==> config.mk <==
export PLATFORM = ihp-sg13g2
export DESIGN_NAME = multiplier_fp_flat
export DESIGN_NICKNAME = d
export VERILOG_FILES = /design/src/rtl/fp_pkg.sv /design/src/rtl/multiplier_fp_if.sv /design/src/rtl/fp_classify.sv /design/src/rtl/multiplier_fp.sv /design/src/flat_wrapper.sv
export SDC_FILE = /design/constraint.sdc
export NUM_CORES = 1
export LEC_CHECK = 0
export BUFFER_PORTS_ARGS = -buffer_cell sg13g2_buf_4
export CAP_MARGIN = 20
export CORE_AREA = 18 18 346 251
export CTS_CLUSTER_SIZE = 6
export DETAILED_ROUTE_END_ITERATION = 7
export DIE_AREA = 0 0 364 269
export PLACE_DENSITY = 0.68
export SLEW_MARGIN = 40
export SYNTH_ARGS = -nofsm -noshare
export SYNTH_HDL_FRONTEND = slang
export SYNTH_HIERARCHICAL = 1
export SYNTH_SLANG_ARGS = --single-unit
==> constraint.sdc <==
create_clock -name clk -period 3.8 [get_ports clk]
set_clock_uncertainty 0.15 [all_clocks]
set_input_delay 0.38 -clock clk [delete_from_list [all_inputs] [get_ports clk]]
set_output_delay 0.38 -clock clk [all_outputs]
set_load 0.005 [all_outputs]
==> src/rtl/fp_pkg.sv <==
// Shared binary32 constants and FSM state type for the floating-point datapath.
// The floating-point adder is expected to import this package as well.
package fp_pkg;

    localparam int EXP_W   = 8;
    localparam int FRAC_W  = 23;
    localparam int FP_BIAS = 127;

    localparam logic [EXP_W-1:0] FP_EXP_MAX = 8'hFF;
    localparam logic [31:0]      FP_QNAN    = 32'h7F800001;

    typedef enum logic [2:0] {
        IDLE,
        CHECKS,
        MULT,
        NORM,
        ROUND,
        FINISHED
    } state_t;

endpackage

==> src/rtl/multiplier_fp_if.sv <==
// start/ready/busy handshake bundle shared by the multiplier and the adder.
interface multiplier_fp_if;

    logic        start;
    logic [31:0] A;
    logic [31:0] B;
    logic        ready;
    logic        busy;
    logic [31:0] Y;

    modport master (output start, A, B, input ready, busy, Y);
    modport slave  (input start, A, B, output ready, busy, Y);

endinterface

==> src/rtl/fp_classify.sv <==
// Combinational binary32 operand classifier; denormals are reported as zero.
module fp_classify
    import fp_pkg::*;
(
    input  logic [31:0] value,
    output logic        sign,
    output logic        is_nan,
    output logic        is_inf,
    output logic        is_zero
);

    logic [EXP_W-1:0]  exp_f;
    logic [FRAC_W-1:0] frac_f;

    assign sign    = value[31];
    assign exp_f   = value[FRAC_W +: EXP_W];
    assign frac_f  = value[FRAC_W-1:0];

    assign is_nan  = (exp_f == FP_EXP_MAX) && (frac_f != '0);
    assign is_inf  = (exp_f == FP_EXP_MAX) && (frac_f == '0);
    assign is_zero = (exp_f == '0);

endmodule

==> src/rtl/multiplier_fp.sv <==
// Multi-cycle binary32 multiplier: 24-step shift-add mantissa product,
// single guard bit rounding (half away from zero), denormals flushed to zero.
module multiplier_fp
    import fp_pkg::*;
(
    input  logic            clk,
    input  logic            rst_n,
    multiplier_fp_if.slave  bus
);

    state_t state, next_state;

    logic [31:0]        a_reg, b_reg;
    logic [23:0]        mcand, mplier;
    logic [47:0]        prod;
    logic [4:0]         count;
    logic signed [9:0]  exp_sum;
    logic [FRAC_W-1:0]  mant;
    logic               guard;
    logic [31:0]        y_reg;
    logic               ready_reg, busy_reg;

    logic sign_a, nan_a, inf_a, zero_a;
    logic sign_b, nan_b, inf_b, zero_b;

    logic               res_sign;
    logic               special;
    logic [31:0]        special_y;
    logic [FRAC_W:0]    rounded;
    logic signed [9:0]  exp_round;

    fp_classify u_cls_a (
        .value   (a_reg),
        .sign    (sign_a),
        .is_nan  (nan_a),
        .is_inf  (inf_a),
        .is_zero (zero_a)
    );

    fp_classify u_cls_b (
        .value   (b_reg),
        .sign    (sign_b),
        .is_nan  (nan_b),
        .is_inf  (inf_b),
        .is_zero (zero_b)
    );

    // Priority order matters: NaN beats Inf*0, which beats plain Inf, which beats zero.
    always_comb begin
        res_sign  = sign_a ^ sign_b;
        special   = 1'b1;
        special_y = FP_QNAN;
        if (nan_a || nan_b) begin
            special_y = FP_QNAN;
        end else if ((inf_a && zero_b) || (zero_a && inf_b)) begin
            special_y = FP_QNAN;
        end else if (inf_a || inf_b) begin
            special_y = {res_sign, FP_EXP_MAX, {FRAC_W{1'b0}}};
        end else if (zero_a || zero_b) begin
            special_y = {res_sign, {EXP_W{1'b0}}, {FRAC_W{1'b0}}};
        end else begin
            special   = 1'b0;
            special_y = '0;
        end
    end

    always_comb begin
        rounded   = {1'b0, mant} + {{FRAC_W{1'b0}}, guard};
        exp_round = rounded[FRAC_W] ? exp_sum + 10'sd1 : exp_sum;
    end

    always_ff @(posedge clk or negedge rst_n) begin
        if (!rst_n) begin
            state <= IDLE;
        end else begin
            state <= next_state;
        end
    end

    always_comb begin
        next_state = state;
        case (state)
            IDLE:     if (bus.start) next_state = CHECKS;
            CHECKS:   next_state = special ? FINISHED : MULT;
            MULT:     if (count == 5'd23) next_state = NORM;
            NORM:     next_state = ROUND;
            ROUND:    next_state = FINISHED;
            FINISHED: next_state = IDLE;
            default:  next_state = IDLE;
        endcase
    end

    always_ff @(posedge clk or negedge rst_n) begin
        if (!rst_n) begin
            a_reg     <= '0;
            b_reg     <= '0;
            mcand     <= '0;
            mplier    <= '0;
            prod      <= '0;
            count     <= '0;
            exp_sum   <= '0;
            mant      <= '0;
            guard     <= 1'b0;
            y_reg     <= '0;
            ready_reg <= 1'b0;
            busy_reg  <= 1'b0;
        end else begin
            case (state)
                IDLE: begin
                    if (bus.start) begin
                        a_reg     <= bus.A;
                        b_reg     <= bus.B;
                        busy_reg  <= 1'b1;
                        ready_reg <= 1'b0;
                    end
                end
                CHECKS: begin
                    if (special) begin
                        y_reg <= special_y;
                    end else begin
                        mcand   <= {1'b1, a_reg[FRAC_W-1:0]};
                        mplier  <= {1'b1, b_reg[FRAC_W-1:0]};
                        exp_sum <= ({2'b00, a_reg[FRAC_W +: EXP_W]}
                                  + {2'b00, b_reg[FRAC_W +: EXP_W]})
                                  - 10'(FP_BIAS);
                        prod    <= '0;
                        count   <= '0;
                    end
                end
                MULT: begin
                    if (mplier[count]) begin
                        prod <= prod + ({24'd0, mcand} << count);
                    end
                    count <= count + 5'd1;
                end
                NORM: begin
                    // Product of two [1,2) mantissas lies in [1,4); bit 47 set means >= 2.
                    if (prod[47]) begin
                        mant    <= prod[46:24];
                        guard   <= prod[23];
                        exp_sum <= exp_sum + 10'sd1;
                    end else begin
                        mant    <= prod[45:23];
                        guard   <= prod[22];
                    end
                end
                ROUND: begin
                    if (exp_round >= 10'sd255) begin
                        y_reg <= {res_sign, FP_EXP_MAX, {FRAC_W{1'b0}}};
                    end else if (exp_round <= 10'sd0) begin
                        y_reg <= {res_sign, {EXP_W{1'b0}}, {FRAC_W{1'b0}}};
                    end else begin
                        y_reg <= {res_sign, exp_round[EXP_W-1:0], rounded[FRAC_W-1:0]};
                    end
                end
                FINISHED: begin
                    ready_reg <= 1'b1;
                    busy_reg  <= 1'b0;
                end
                default: ;
            endcase
        end
    end

    assign bus.ready = ready_reg;
    assign bus.busy  = busy_reg;
    assign bus.Y     = y_reg;

endmodule

==> src/flat_wrapper.sv <==
// flat-port wrapper written by rule: the top's interface ports become plain ports
module multiplier_fp_flat import fp_pkg::*;
  (clk, rst_n, bus_start, bus_A, bus_B, bus_ready, bus_busy, bus_Y);
  multiplier_fp_if bus_i ();
  input  logic clk;
  input  logic rst_n;
  input wire logic [$bits(bus_i.start)-1:0] bus_start;
  input wire logic [$bits(bus_i.A)-1:0] bus_A;
  input wire logic [$bits(bus_i.B)-1:0] bus_B;
  output wire logic [$bits(bus_i.ready)-1:0] bus_ready;
  output wire logic [$bits(bus_i.busy)-1:0] bus_busy;
  output wire logic [$bits(bus_i.Y)-1:0] bus_Y;
  assign bus_i.start = bus_start;
  assign bus_i.A = bus_A;
  assign bus_i.B = bus_B;
  assign bus_ready = bus_i.ready;
  assign bus_busy = bus_i.busy;
  assign bus_Y = bus_i.Y;
  multiplier_fp u_core (.clk(clk), .rst_n(rst_n), .bus(bus_i));
endmodule
* Yosys cells after proc, flatten, opt, wreduce, memory -nomap -nowiden
Cells that the tools add are included.
** Operators by class
- Order comparisons :: 3
- Muxes and demuxes :: 33
- Add/subtract/negate cells :: 6
- Bitwise operators :: 2
- Reduce and logical (&&, ||, !) cells :: 29
- Equality and inequality tests :: 14
- Multipliers :: 0
- Divide/modulo/power cells :: 0
- Shift operators :: 1
** Operators with widths (count)
- 32-bit 2-to-1 mux :: 5
- 48-bit 2-to-1 mux :: 2
- 48-bit one-hot mux with 2 select lines :: 1
- 32-bit one-hot mux with 2 select lines :: 1
- 31-bit 2-to-1 mux :: 2
- 48-bit adder :: 1
- 24-bit by 5-bit left shift with 48-bit output :: 1
- 23-bit logical NOT :: 2
- 23-bit nonzero test :: 2
- 10-bit 2-to-1 mux :: 3
- 23-bit by 1-bit adder with 24-bit output :: 1
- 23-bit 2-to-1 mux :: 1
- 10-bit one-hot mux with 2 select lines :: 1
- 8-bit equality test, second input constant :: 2
- 8-bit logical NOT :: 2
- 3-bit one-hot mux with 5 select lines :: 1
- 2-bit AND reduction :: 6
- 10-bit by 2-bit adder with 10-bit output, second input constant :: 1
- 10-bit by 9-bit greater-or-equal comparator with 1-bit output, second input constant :: 1
- 10-bit by 1-bit less-or-equal comparator with 1-bit output, second input constant :: 1
- 5-bit one-hot mux with 2 select lines :: 1
- 10-bit by 7-bit subtractor with 10-bit output, second input constant :: 1
- 8-bit by 8-bit adder with 9-bit output :: 1
- 3-bit 2-to-1 mux :: 3
- 19 further kinds :: 45
** Storage, ports and cells
- Memories kept :: 0
- Memory bits (read-only) :: 0
- Latch bits :: 0
- Register bits after elaboration :: 236
- Word-level logic and storage cells :: 101
- RAM bits :: 0
- Input port bits :: 67
- Output and inout port bits :: 34

* Logic depth before layout (Yosys ltp)
Gate-level depths: netlist of the first run.
- Depth in word-level cells :: 8
- Depth in mapped cells :: 29
- Gate-level depth less buffers :: 19

* Hierarchy
The synthesis of the first run kept the hierarchy.
** Modules (own cells, without submodules)
- multiplier_fp :: area each 30888.6 µm², instances 1, seq. area each 11512.4 µm², cells each 1951
- fp_classify :: area each 217.7 µm², instances 2, seq. area each 0.0 µm², cells each 18

* Worst setup path before layout of the first run
No wires, ideal clock.
- Kind :: reg2reg
- From :: reg u_core.count[1]
- To :: reg u_core.prod[47]
- Path slack :: 0.520 ns
- Setup time :: 0.117 ns
- Required time :: 3.533 ns
- Cell stages (with the launch flop) :: 26
- Arrival :: 3.013 ns
- Cell sequence :: dfrbpq_1 buf_8 buf_16 mux2_2 mux2_2 a221oi_1 buf_4 nor4_1 nor4_2 a21oi_1 or3_2 a21o_2 buf_8 a21oi_2 o21ai_1 buf_4 a221oi_1 nor3_2 a21o_1 a22oi_1 a22oi_1 buf_4 mux2_1 nand4_1 o21ai_1 a21o_1
** Between the ends
- Cells in the longest elaborated chain, start to end :: 4
- Elaborated cells on any way between the ends :: 8
** Ends and longest elaborated chain
- from (decl) :: line multiplier_fp.sv:16 : logic [4:0] count;
- from (signal assigned) :: line multiplier_fp.sv:134 : count <= count + 5'd1;
- 24-bit by 5-bit left shift with 48-bit output / 1-bit binary-select mux with 5-bit select (equally long branches) :: line multiplier_fp.sv:132, multiplier_fp.sv:131
- 48-bit adder / 1-bit 2-to-1 mux (equally long branches) :: line multiplier_fp.sv:132, multiplier_fp.sv:131
- 48-bit 2-to-1 mux / 2-bit by 1-bit inequality test with 1-bit output (equally long branches)
- 48-bit one-hot mux with 2 select lines / 3-bit AND reduction (equally long branches)
- to (signal assigned) :: line multiplier_fp.sv:132 : prod <= prod + ({24'd0, mcand} << count);
- to (decl) :: line multiplier_fp.sv:15 : logic [47:0] prod;
Parallel ways exist; a longest one is shown, timed or not. The select of a mux whose other input is x is not followed.
A chain may end at the register's enable or synchronous reset.

* Worst setup path in the final report of the first run
Ends and elaborated chain as after synthesis.

==> results of run 1 <==
-- layout make-up --
class,instances,area share
Clock buffer,49,0.0646
Clock inverter,2,0.000475
Inverter,70,0.0116
Multi-Input combinational cell,1426,0.487
Sequential cell,235,0.335
Timing Repair Buffer,350,0.101
-- worst paths after layout --
path / from / endpoint / slack (ns) / cells past startpoint
max: u_core/count[1]$_DFFE_PN0P_ / u_core/prod[47]$_DFFE_PN0P_ / 0.17 / 23
max reg2reg: u_core/count[1]$_DFFE_PN0P_ / u_core/prod[47]$_DFFE_PN0P_ / 0.17 / 23
min in group asynchronous: rst_n / u_core/b_reg[30]$_DFFE_PN0P_ / 0.32 / 2
min: u_core/bus.Y[10]$_DFFE_PN0P_ / u_core/bus.Y[10]$_DFFE_PN0P_ / 0.13 / 2
min reg2reg: u_core/bus.Y[10]$_DFFE_PN0P_ / u_core/bus.Y[10]$_DFFE_PN0P_ / 0.13 / 2
max in group asynchronous: rst_n / u_core/prod[46]$_DFFE_PN0P_ / 2.23 / 5
-- metal layers --
metal	GRT usage	vias up	share of wire
Metal1	-	7367	-
Metal2	0.185	6897	0.46
Metal3	0.153	406	0.50
Metal4	0.00112	4	0.035
Metal5	0	-	0.00061
-- cells in the mapped netlist (all sizes together), types with 18 or more instances --
library cell and instances:
nand4 19, and2 66, nor2 106, xor2 32
nor3 38, mux4 46, a21oi 115, nand2 229
or2 18, nor4 28, inv 70, nand3 49
xnor2 62, nor2b 28, mux2 177, dfrbpq 235
a21o 38, nand2b 34, a22oi 40, nand3b 18
o21ai 216, a221oi 24, buf 256
-- layout by cell type, fill, tap and decap left out, drive strengths merged --
cell    count
or2        18
a22oi      40
xnor2      62
mux2      177
a221oi     24
nor2      106
buf       399
nand4      19
and2       66
a21oi     115
mux4       46
nand3      49
nand2b     34
xor2       32
a21o       38
inv        72
nor4       28
or3        11
nor3       38
nand3b     18
o21ai     216
dfrbpq    235
and3       14
nand2     229
nor2b      28
or4         8
and4       10
-- power breakdown --
| group | switching (mW) | total, mW | internal [mW] |
|---|---|---|---|
| Combinational | 3.06 | 5.85 | 2.80 |
| Clock | 0.848 | 2.73 | 1.88 |
| Sequential | 0.641 | 5.19 | 4.55 |
-- stage by stage --
| stage | hold slack (ns) | total power [mW] |
|---|---|---|
| floorplan | 0.111 | 9.70 |
| global placement | 0.123 | 10.7 |
| detailed placement | 0.125 | 10.8 |
| CTS | 0.0751 | 13.6 |
| global route | 0.0954 | 14.5 |
| finish | 0.134 | 13.8 |
-- critical path, delay by kind of cell (launching register included) --
family	cells	cell delay, ns
AND/OR/NAND/NOR	8	1.14
flip-flops	1	0.22
buffers and inverters	5	0.65
multiplexers	1	0.11
AO/OA/AOI/OAI	9	1.24
-- timing repair --
| action | CTS | global route |
|---|---|---|
| gates resized for setup | 0 | 35 |
| setup endpoints to repair | 0 | 31 |
| hold buffers | 0 | 0 |
| hold endpoints to repair | 0 | 0 |
| setup buffers | 0 | 32 |
-- logic make-up after synthesis --
logic type / Yosys count
mux: 223
flops: 235
simple gates: 676
compound gates: 433
xor+xnor: 94
buf+inv: 326
==> results.cfg, run 1 <==
[place]
post-dp-hpwl_mm = 51.1
io_buffers = 100
dp.cells = 2049
dpl_cell_area_sq_um = 31800
dpl_worst_slack_ns = 0.0658
gp_congestion = 0.520

[grt]
grt_pass1_vias = 14771
grt_max_degree = 9
overflow = 0
grt_pass1_wl_mm = 99.8
antenna_found_initial = 0
grt_usage = 0.0842

[timing]
max-slew-margin-rel = 0.779
slew_violations = 0
tightest_slew_ns = 0.555
clock.fmax_mhz = 276
setup_ws_ns = 0.175
fin_crit_sh = 0.954
finalSetupTns_ns = 0
hold_violations = 0
min_period_ns = 3.63
finalSetupViolations = 0
drv_fanout = 0

[clocking]
clock_sinks = 235
htree_levels = 3
cts_inserted_buffers = 49
clk_path_buf_depth = 3
clock_latency_ns = 0.27
cts-root-buf = buf_16
clkSlewWorstSetupHoldPaths_ns = 0.02
tritoncts = built

[synth]
synth.avg_cell_area_sq_um = 15.8
synth.net_count = 2054
postSynthCellCount = 1987
synth-xor-area-share = 0.0436
synth_top_cell_by_area = dfrbpq_1
muxShareOfSynthArea = 0.159
synthFlopType = dfrbpq_1
synth-compound-area-share = 0.137
post-synth-top-area-fraction = 0.368
synth-seq-cells = 235
synth.distinct_cells = 44
synth_comb_area_leader = simple AND/OR/NAND/NOR gates
ys_seq_area_frac = 0.368
synthesis.area_sq_um = 31300
synthSimpleGateAreaFrac = 0.194
yosysWarnings = 6
synthTopCellsByArea = dfrbpq_1 37%, mux2_1 9.8%, o21ai_1 6.3%, mux4_1 5.6%, nand2_1 5.2%

[run_status]
outcome = finished clean

[power_and_ir_drop]
leakage_nw = 2800
p_per_area_nw_per_um2 = 400
irDropWorstVdd_v = 0.00625

[routing]
drt_iter0_markers = 862
dr_total_vias = 14674
antenna_left = 0
drt-total-wl_mm = 64.4
wl_metal4_mm = 2.26
detail_route.wirelength.metal2_mm = 29.9
route.detailed.drc = 0
drtPass1Iterations = 5
wire_per_inst_um = 30.2
dr_wl_metal3_mm = 32.2
vias_per_cell = 6.88

[finish]
fin_nets = 2199
largest_reg_flops = 48
seqCellArea_sq_um = 11500
fin_util = 0.456
antenna_cells = 0
stdcell_area_sq_um = 34400
multi_input_area_sq_um = 16800
drive_gt1_frac = 0.123
syn2layout_area_growth_pct = 9.77
fill_cells = 4392
fin_cells = 2132
top_register = u_core/prod

[critical_path]
crit_path_start_kind = flop
path_class = flop to flop
crit_chain = buf_4, buf_4, buf_4, nor2b_2, a221oi_1, nor3_2, or3_1, nand3_1, a221oi_1, o21ai_1, or4_1, o21ai_1, a221oi_1, buf_1, nor3_2, a21o_1, nand3_1, a22oi_1, buf_2, mux2_1, nand4_1, o21ai_1, a21o_1
worstPathArrival_ns = 3.63
cp_slowest_stage_delay_ns = 0.22
critPathSlowestCell = dfrbpq_1
end_kind = flop
cp_max_fo = 7
required_ns = 3.80

[die]
die_area_sq_um = 97900
die_h_um = 269
die_x_um = 364
initial_utilization = 0.415
tap_cells = 0
ios = 101
num_rows = 61
core_area_sq_um = 75500

[flow_run]
cap_violations = 0

[min_path]
hold_path.class = flop to flop
(Power assumes the default switching activity.)
==> run 2: changes to the inputs <==
Settings changed: CORE_AREA 18 18 346 251 to 18 18 286 209, DIE_AREA 0 0 364 269 to 0 0 304 227, PLACE_DENSITY 0.68 to 0.92.
==> run 2 against run 1 <==
Critical path depth shrank 3; worst setup slack lost 0.073 ns; die area shrank 30%; final area shrank 0.88%; flip-flop and latch count is the same; non-clock buffer count shrank 10; routed wire length grew 3.7%; sequential power grew 1%; utilization grew 22 points; clock power shrank 7.7%; power shrank 0.36%; largest cell class unchanged; highest routed layer unchanged.
==> results.cfg, run 2 (synthesis results as in run 1) <==
[min_path]
hold_start = bus_A[9]
holdPathStages = 2
hold_end = u_core/a_reg[9]$_DFFE_PN0P_
hold_path.class = primary input to flop

[critical_path]
rr_worst_depth = 20
crit_path_start_kind = flop
worstPathArrival_ns = 3.74
cp_max_fo = 7
reg2reg_from = u_core/count[1]$_DFFE_PN0P_
end_kind = flop
required_ns = 3.84
path_class = flop to flop
startpoint = u_core/count[1]$_DFFE_PN0P_
r2r_setup_slack_ns = 0.10
r2r_end = u_core/prod[47]$_DFFE_PN0P_

[clocking]
cts_inserted_buffers = 49
cts-root-buf = buf_8
holdBufCountCts = 0
htree_levels = 3
clock_latency_ns = 0.31
clock_sinks = 235
tritoncts = built
clk_path_buf_depth = 3
clkSlewWorstSetupHoldPaths_ns = 0.02

[die]
die_x_um = 304
die_area_sq_um = 69000
initial_utilization = 0.620
ios = 101
die_h_um = 227
tap_cells = 0
num_rows = 50
core_area_sq_um = 50500

[timing]
finalSetupViolations = 0
min_period_ns = 3.70
finalSetupTns_ns = 0
clock.fmax_mhz = 270
slew_violations = 0
fin_crit_sh = 0.973
drv_fanout = 0
hold_violations = 0
max-slew-margin-rel = 0.794
setup_ws_ns = 0.102
tightest_slew_ns = 0.517

[grt]
grt_usage = 0.122
antenna_found_initial = 0
overflow = 0
grt_pass1_wl_mm = 103
grt_max_degree = 9
grt_pass1_vias = 14958

[power_and_ir_drop]
p_comb_frac = 0.433
irDropWorstVdd_v = 0.0121
intPower_mw = 9.03
p_per_area_nw_per_um2 = 402
p_switching_mw = 4.68
p_clk_frac = 0.184
swShare = 0.341
p_seq_frac = 0.384
leakage_nw = 1310

[routing]
vias_per_cell = 7.37
route.detailed.drc = 0
dr_total_vias = 15644
drt_iter0_markers = 1372
drtPass1Iterations = 5
drt-total-wl_mm = 66.8
antenna_left = 0
wire_per_inst_um = 31.5

[place]
io_buffers = 100
post-dp-hpwl_mm = 50.3
gp_congestion = 0.570
dpl_worst_slack_ns = 0.0292
dp.cells = 2038

[finish]
largest_reg_flops = 48
fin_cells = 2122
mostFrequentLayoutCell = dfrbpq_1
fin_nets = 2189
drive_gt1_frac = 0.121
final_cell_mix = 227 x dfrbpq_1, 225 x nand2_1, 216 x o21ai_1
antenna_cells = 0
syn2layout_area_growth_pct = 8.81
top_register = u_core/prod

[run_status]
outcome = finished clean

[flow_run]
cap_violations = 0
[run 2: repair_timing]
action / CTS / global route
setup buffers: 1 / 32
endpoints found under the setup margin: 1 / 27
pin swaps: 1 / 30
resized for setup: 0 / 53
[run 2: power by group through the flow]
stage,logic (mW),clock network (mW),registers [mW]
CTS,5.61,2.52,5.23
floorplan,4.90,0,4.80
finish,5.94,2.52,5.26
global placement,5.27,0,5.17
global route,6.35,2.62,5.34
detailed placement,5.51,0,5.23
[run 2: how the worst max path moves through the flow]
stage | to
final | u_core/prod[47]$_DFFE_PN0P_
after global routing | u_core/prod[31]$_DFFE_PN0P_
after CTS | u_core/prod[47]$_DFFE_PN0P_
after detailed placement | u_core/prod[47]$_DFFE_PN0P_
after global placement | u_core/prod[47]$_DFFE_PN0P_
after floorplan | u_core/prod[47]$_DFFE_PN0P_
[run 2: through the flow]
| step | hold slack, ns | power [mW] | cell area (sq um) | utilization |
|---|---|---|---|---|
| 6_report | 0.120 | 13.7 | 34100 | 0.675 |
| 5_1_grt | 0.0782 | 14.3 | 34100 | 0.675 |
| 4_1_cts | 0.0808 | 13.4 | 33700 | 0.667 |
| 3_5_place_dp | 0.132 | 10.7 | 31600 | 0.626 |
| 3_3_place_gp | 0.124 | 10.4 | 31600 | 0.626 |
| 2_1_floorplan | 0.111 | 9.70 | 31300 | - |
[run 2: cell type report]
type | count | area, sq um
Fill cell | 2208 | 16400
Sequential cell | 235 | 11500
Inverter | 70 | 397
Clock buffer | 49 | 2030
Multi-Input combinational cell | 1426 | 16700
Clock inverter | 2 | 16.3
Timing Repair Buffer | 340 | 3380
[run 2: worst max-delay path, stage by stage (launching register included)]
cell	delay [ns]
dfrbpq_2	0.23
buf_4	0.16
mux4_1	0.25
mux2_2	0.18
mux2_1	0.15
a22oi_1	0.21
nand2b_2	0.18
nand2_2	0.07
or4_1	0.22
a21oi_2	0.08
a21oi_2	0.06
o21ai_1	0.22
a221oi_1	0.17
nor3_2	0.20
a21o_1	0.15
nand3_1	0.12
a22oi_1	0.19
mux2_1	0.15
nand4_1	0.17
o21ai_1	0.13
a21o_1	0.13
[run 2: layer usage]
metal	track usage	wire [um]	vias up
Metal4	0.00596	5330	12
Metal5	0.000886	179	-
Metal3	0.201	30600	946
Metal2	0.291	30700	7336
Metal1	-	-	7350
==> run 3: changes to the inputs <==
Settings changed: CORE_AREA 18 18 286 209 to 18 18 300 219, DIE_AREA 0 0 304 227 to 0 0 318 237, PLACE_DENSITY 0.92 to 0.88.
Clock period 3.8 ns to 3.2 ns, I/O delays scaled along.
==> run 3 against run 2 <==
The run now ends with setup timing unresolved; die area up 9.2%; routed wire length is 8.2% higher; non-clock buffer count rose by 312; final cell count grew 15%; final area is 9.0% higher; power is 30% higher; utilization decreased by 0.37 points; via count rose by 7.4%; sequential power grew 18%; critical path type unchanged; largest cell class unchanged.
==> results.cfg, run 3 (synthesis results as in run 1) <==
[run_status]
outcome = complete, but fails checks
violations = setup timing

[critical_path]
rr_worst_depth = 27
crit_path_start_kind = flop
r2r_end = u_core/prod[45]$_DFFE_PN0P_
reg2reg_from = u_core/count[1]$_DFFE_PN0P_
critical_path.top_delay_family = compound AO/OA/AOI/OAI gates
end_kind = flop
r2r_setup_slack_ns = -0.45
required_ns = 3.18
cp_max_fo = 7
path_class = flop to flop
path_buf_inv = 8
critPathSlowestCell = dfrbpq_2
worstPathArrival_ns = 3.63
cp_slowest_stage_delay_ns = 0.24

[finish]
fill_cells = 2444
syn2layout_area_growth_pct = 18.6
mostFrequentLayoutCell = buf_1
multi_input_area_sq_um = 16900
drive_gt1_frac = 0.138
largest_reg_flops = 48
final_cell_mix = 463 x buf_1, 228 x dfrbpq_1, 216 x o21ai_1
fin_cells = 2434
top_register = u_core/prod
fin_nets = 2501
antenna_cells = 0
seqCellArea_sq_um = 11500
fin_util = 0.671

[clocking]
htree_levels = 3
clk_path_buf_depth = 3
clock_latency_ns = 0.27
tritoncts = built
clkSlewWorstSetupHoldPaths_ns = 0.02
cts_inserted_buffers = 49
holdBufCountCts = 0
cts-root-buf = buf_16
clock_sinks = 235

[die]
die_h_um = 237
die_x_um = 318
core_area_sq_um = 55400
ios = 101
num_rows = 52
initial_utilization = 0.566
tap_cells = 0
die_area_sq_um = 75400

[timing]
drv_fanout = 0
min_period_ns = 3.65
tightest_slew_ns = 0.509
setup_ws_ns = -0.448
rsz0062_at_grt = yes
fin_crit_sh = 1.14
finalSetupViolations = 15
hold_violations = 0
slew_violations = 0
clock.fmax_mhz = 274
max-slew-margin-rel = 0.797

[place]
dp.cells = 2306
io_buffers = 100
gp_congestion = 0.565
post-dp-hpwl_mm = 54.9

[routing]
vias_per_cell = 6.90
route.detailed.drc = 0
drtPass1Iterations = 5
dr_total_vias = 16794
antenna_left = 0
dr_wl_metal3_mm = 32.4
drt_iter0_markers = 1276
wire_per_inst_um = 29.7
detail_route.wirelength.metal2_mm = 33.8
drt-total-wl_mm = 72.2
wl_metal4_mm = 5.92

[power_and_ir_drop]
irDropWorstVdd_v = 0.0100
leakage_nw = 1460
p_per_area_nw_per_um2 = 481

[grt]
grt_usage = 0.123
grt_max_degree = 9
antenna_found_initial = 0
grt_pass1_vias = 16217
grt_pass1_wl_mm = 112
overflow = 0

[min_path]
hold_end = u_core/b_reg[24]$_DFFE_PN0P_
hold_start = bus_B[24]
hold_path.class = primary input to flop
holdPathStages = 2

[flow_run]
cap_violations = 0
-- run 3: cell count changes in the layout (fill, tap and decap cells not counted), moves of 6 or more --
cell	delta
a21oi_1	-7
a21oi_2	+7
buf_1	+260
buf_16	+9
buf_2	+27
buf_8	+17
nand2_1	-10
nand2_2	+10
nor3_1	-6
nor3_2	+6
-- run 3: worst max path at each step --
stage / startpoint / end / slack [ns] / cells after the start
after floorplan: u_core/count[1]$_DFFE_PN0P_ / u_core/prod[47]$_DFFE_PN0P_ / -0.03 / 25
after global placement: u_core/count[1]$_DFFE_PN0P_ / u_core/prod[45]$_DFFE_PN0P_ / -0.12 / 23
after detailed placement: u_core/count[0]$_DFFE_PN0P_ / u_core/prod[45]$_DFFE_PN0P_ / -0.46 / 23
after CTS: u_core/count[2]$_DFFE_PN0P_ / u_core/prod[47]$_DFFE_PN0P_ / -0.30 / 22
after global routing: u_core/count[0]$_DFFE_PN0P_ / u_core/prod[47]$_DFFE_PN0P_ / -0.64 / 22
final: u_core/count[1]$_DFFE_PN0P_ / u_core/prod[45]$_DFFE_PN0P_ / -0.45 / 27
-- run 3: area by class of cell --
type | instances | share of cell area
clock buffer | 49 | 0.0598
timing repair buffer | 652 | 0.165
multi-input combinational | 1426 | 0.454
sequential | 235 | 0.310
inverter | 70 | 0.0107
clock inverter | 2 | 0.000440
-- run 3: per-layer routing --
metal,up-vias,share of wire,GRT usage
Metal1,7997,-,-
Metal2,7809,0.47,0.299
Metal3,976,0.45,0.196
Metal4,12,0.082,0.00890
Metal5,-,0.0019,0
-- run 3: metrics by stage --
stage	TNS, ns	instance area [sq um]	power [mW]	worst slack (ns)	hold WS [ns]
4_1_cts	-1.48	36700	17.4	-0.299	0.0538
2_1_floorplan	-0.0321	31300	11.5	-0.0321	0.111
5_1_grt	-7.07	37200	18.7	-0.639	0.0219
3_5_place_dp	-3.56	34000	13.9	-0.462	0.125
6_report	-3.39	37200	17.9	-0.448	0.0904
3_3_place_gp	-0.327	34000	13.4	-0.122	0.126
-- run 3: what timing repair did --
action,4_1_cts,5_1_grt
endpoints found under the setup margin,32,50
pin swaps,46,54
setup buffers,45,43
resized for setup,34,44
-- run 3: worst reg2reg max path: stages, from the launching register on --
cell      delay [ns]
dfrbpq_2        0.24
buf_8           0.11
buf_4           0.12
buf_4           0.13
and2_1          0.12
a22oi_1         0.16
buf_2           0.13
nand3_1         0.06
nand3_1         0.15
a221oi_1        0.24
a221oi_1        0.09
or3_1           0.16
a21oi_1         0.09
a21oi_1         0.05
o21ai_1         0.08
buf_2           0.12
buf_1           0.07
buf_2           0.07
a221oi_1        0.10
o21ai_1         0.22
buf_2           0.14
nor2_1          0.03
o21ai_1         0.10
nand3_1         0.10
a22oi_1         0.19
o21ai_1         0.10
a21o_1          0.13
a22oi_1         0.08
-- run 3: report_power, final --
| group | total [mW] | internal, mW | switching, mW |
|---|---|---|---|
| clock network | 3.23 | 2.23 | 1.00 |
| logic | 8.44 | 4.18 | 4.26 |
| registers | 6.20 | 5.40 | 0.799 |
| total | 17.9 | 11.8 | 6.06 |
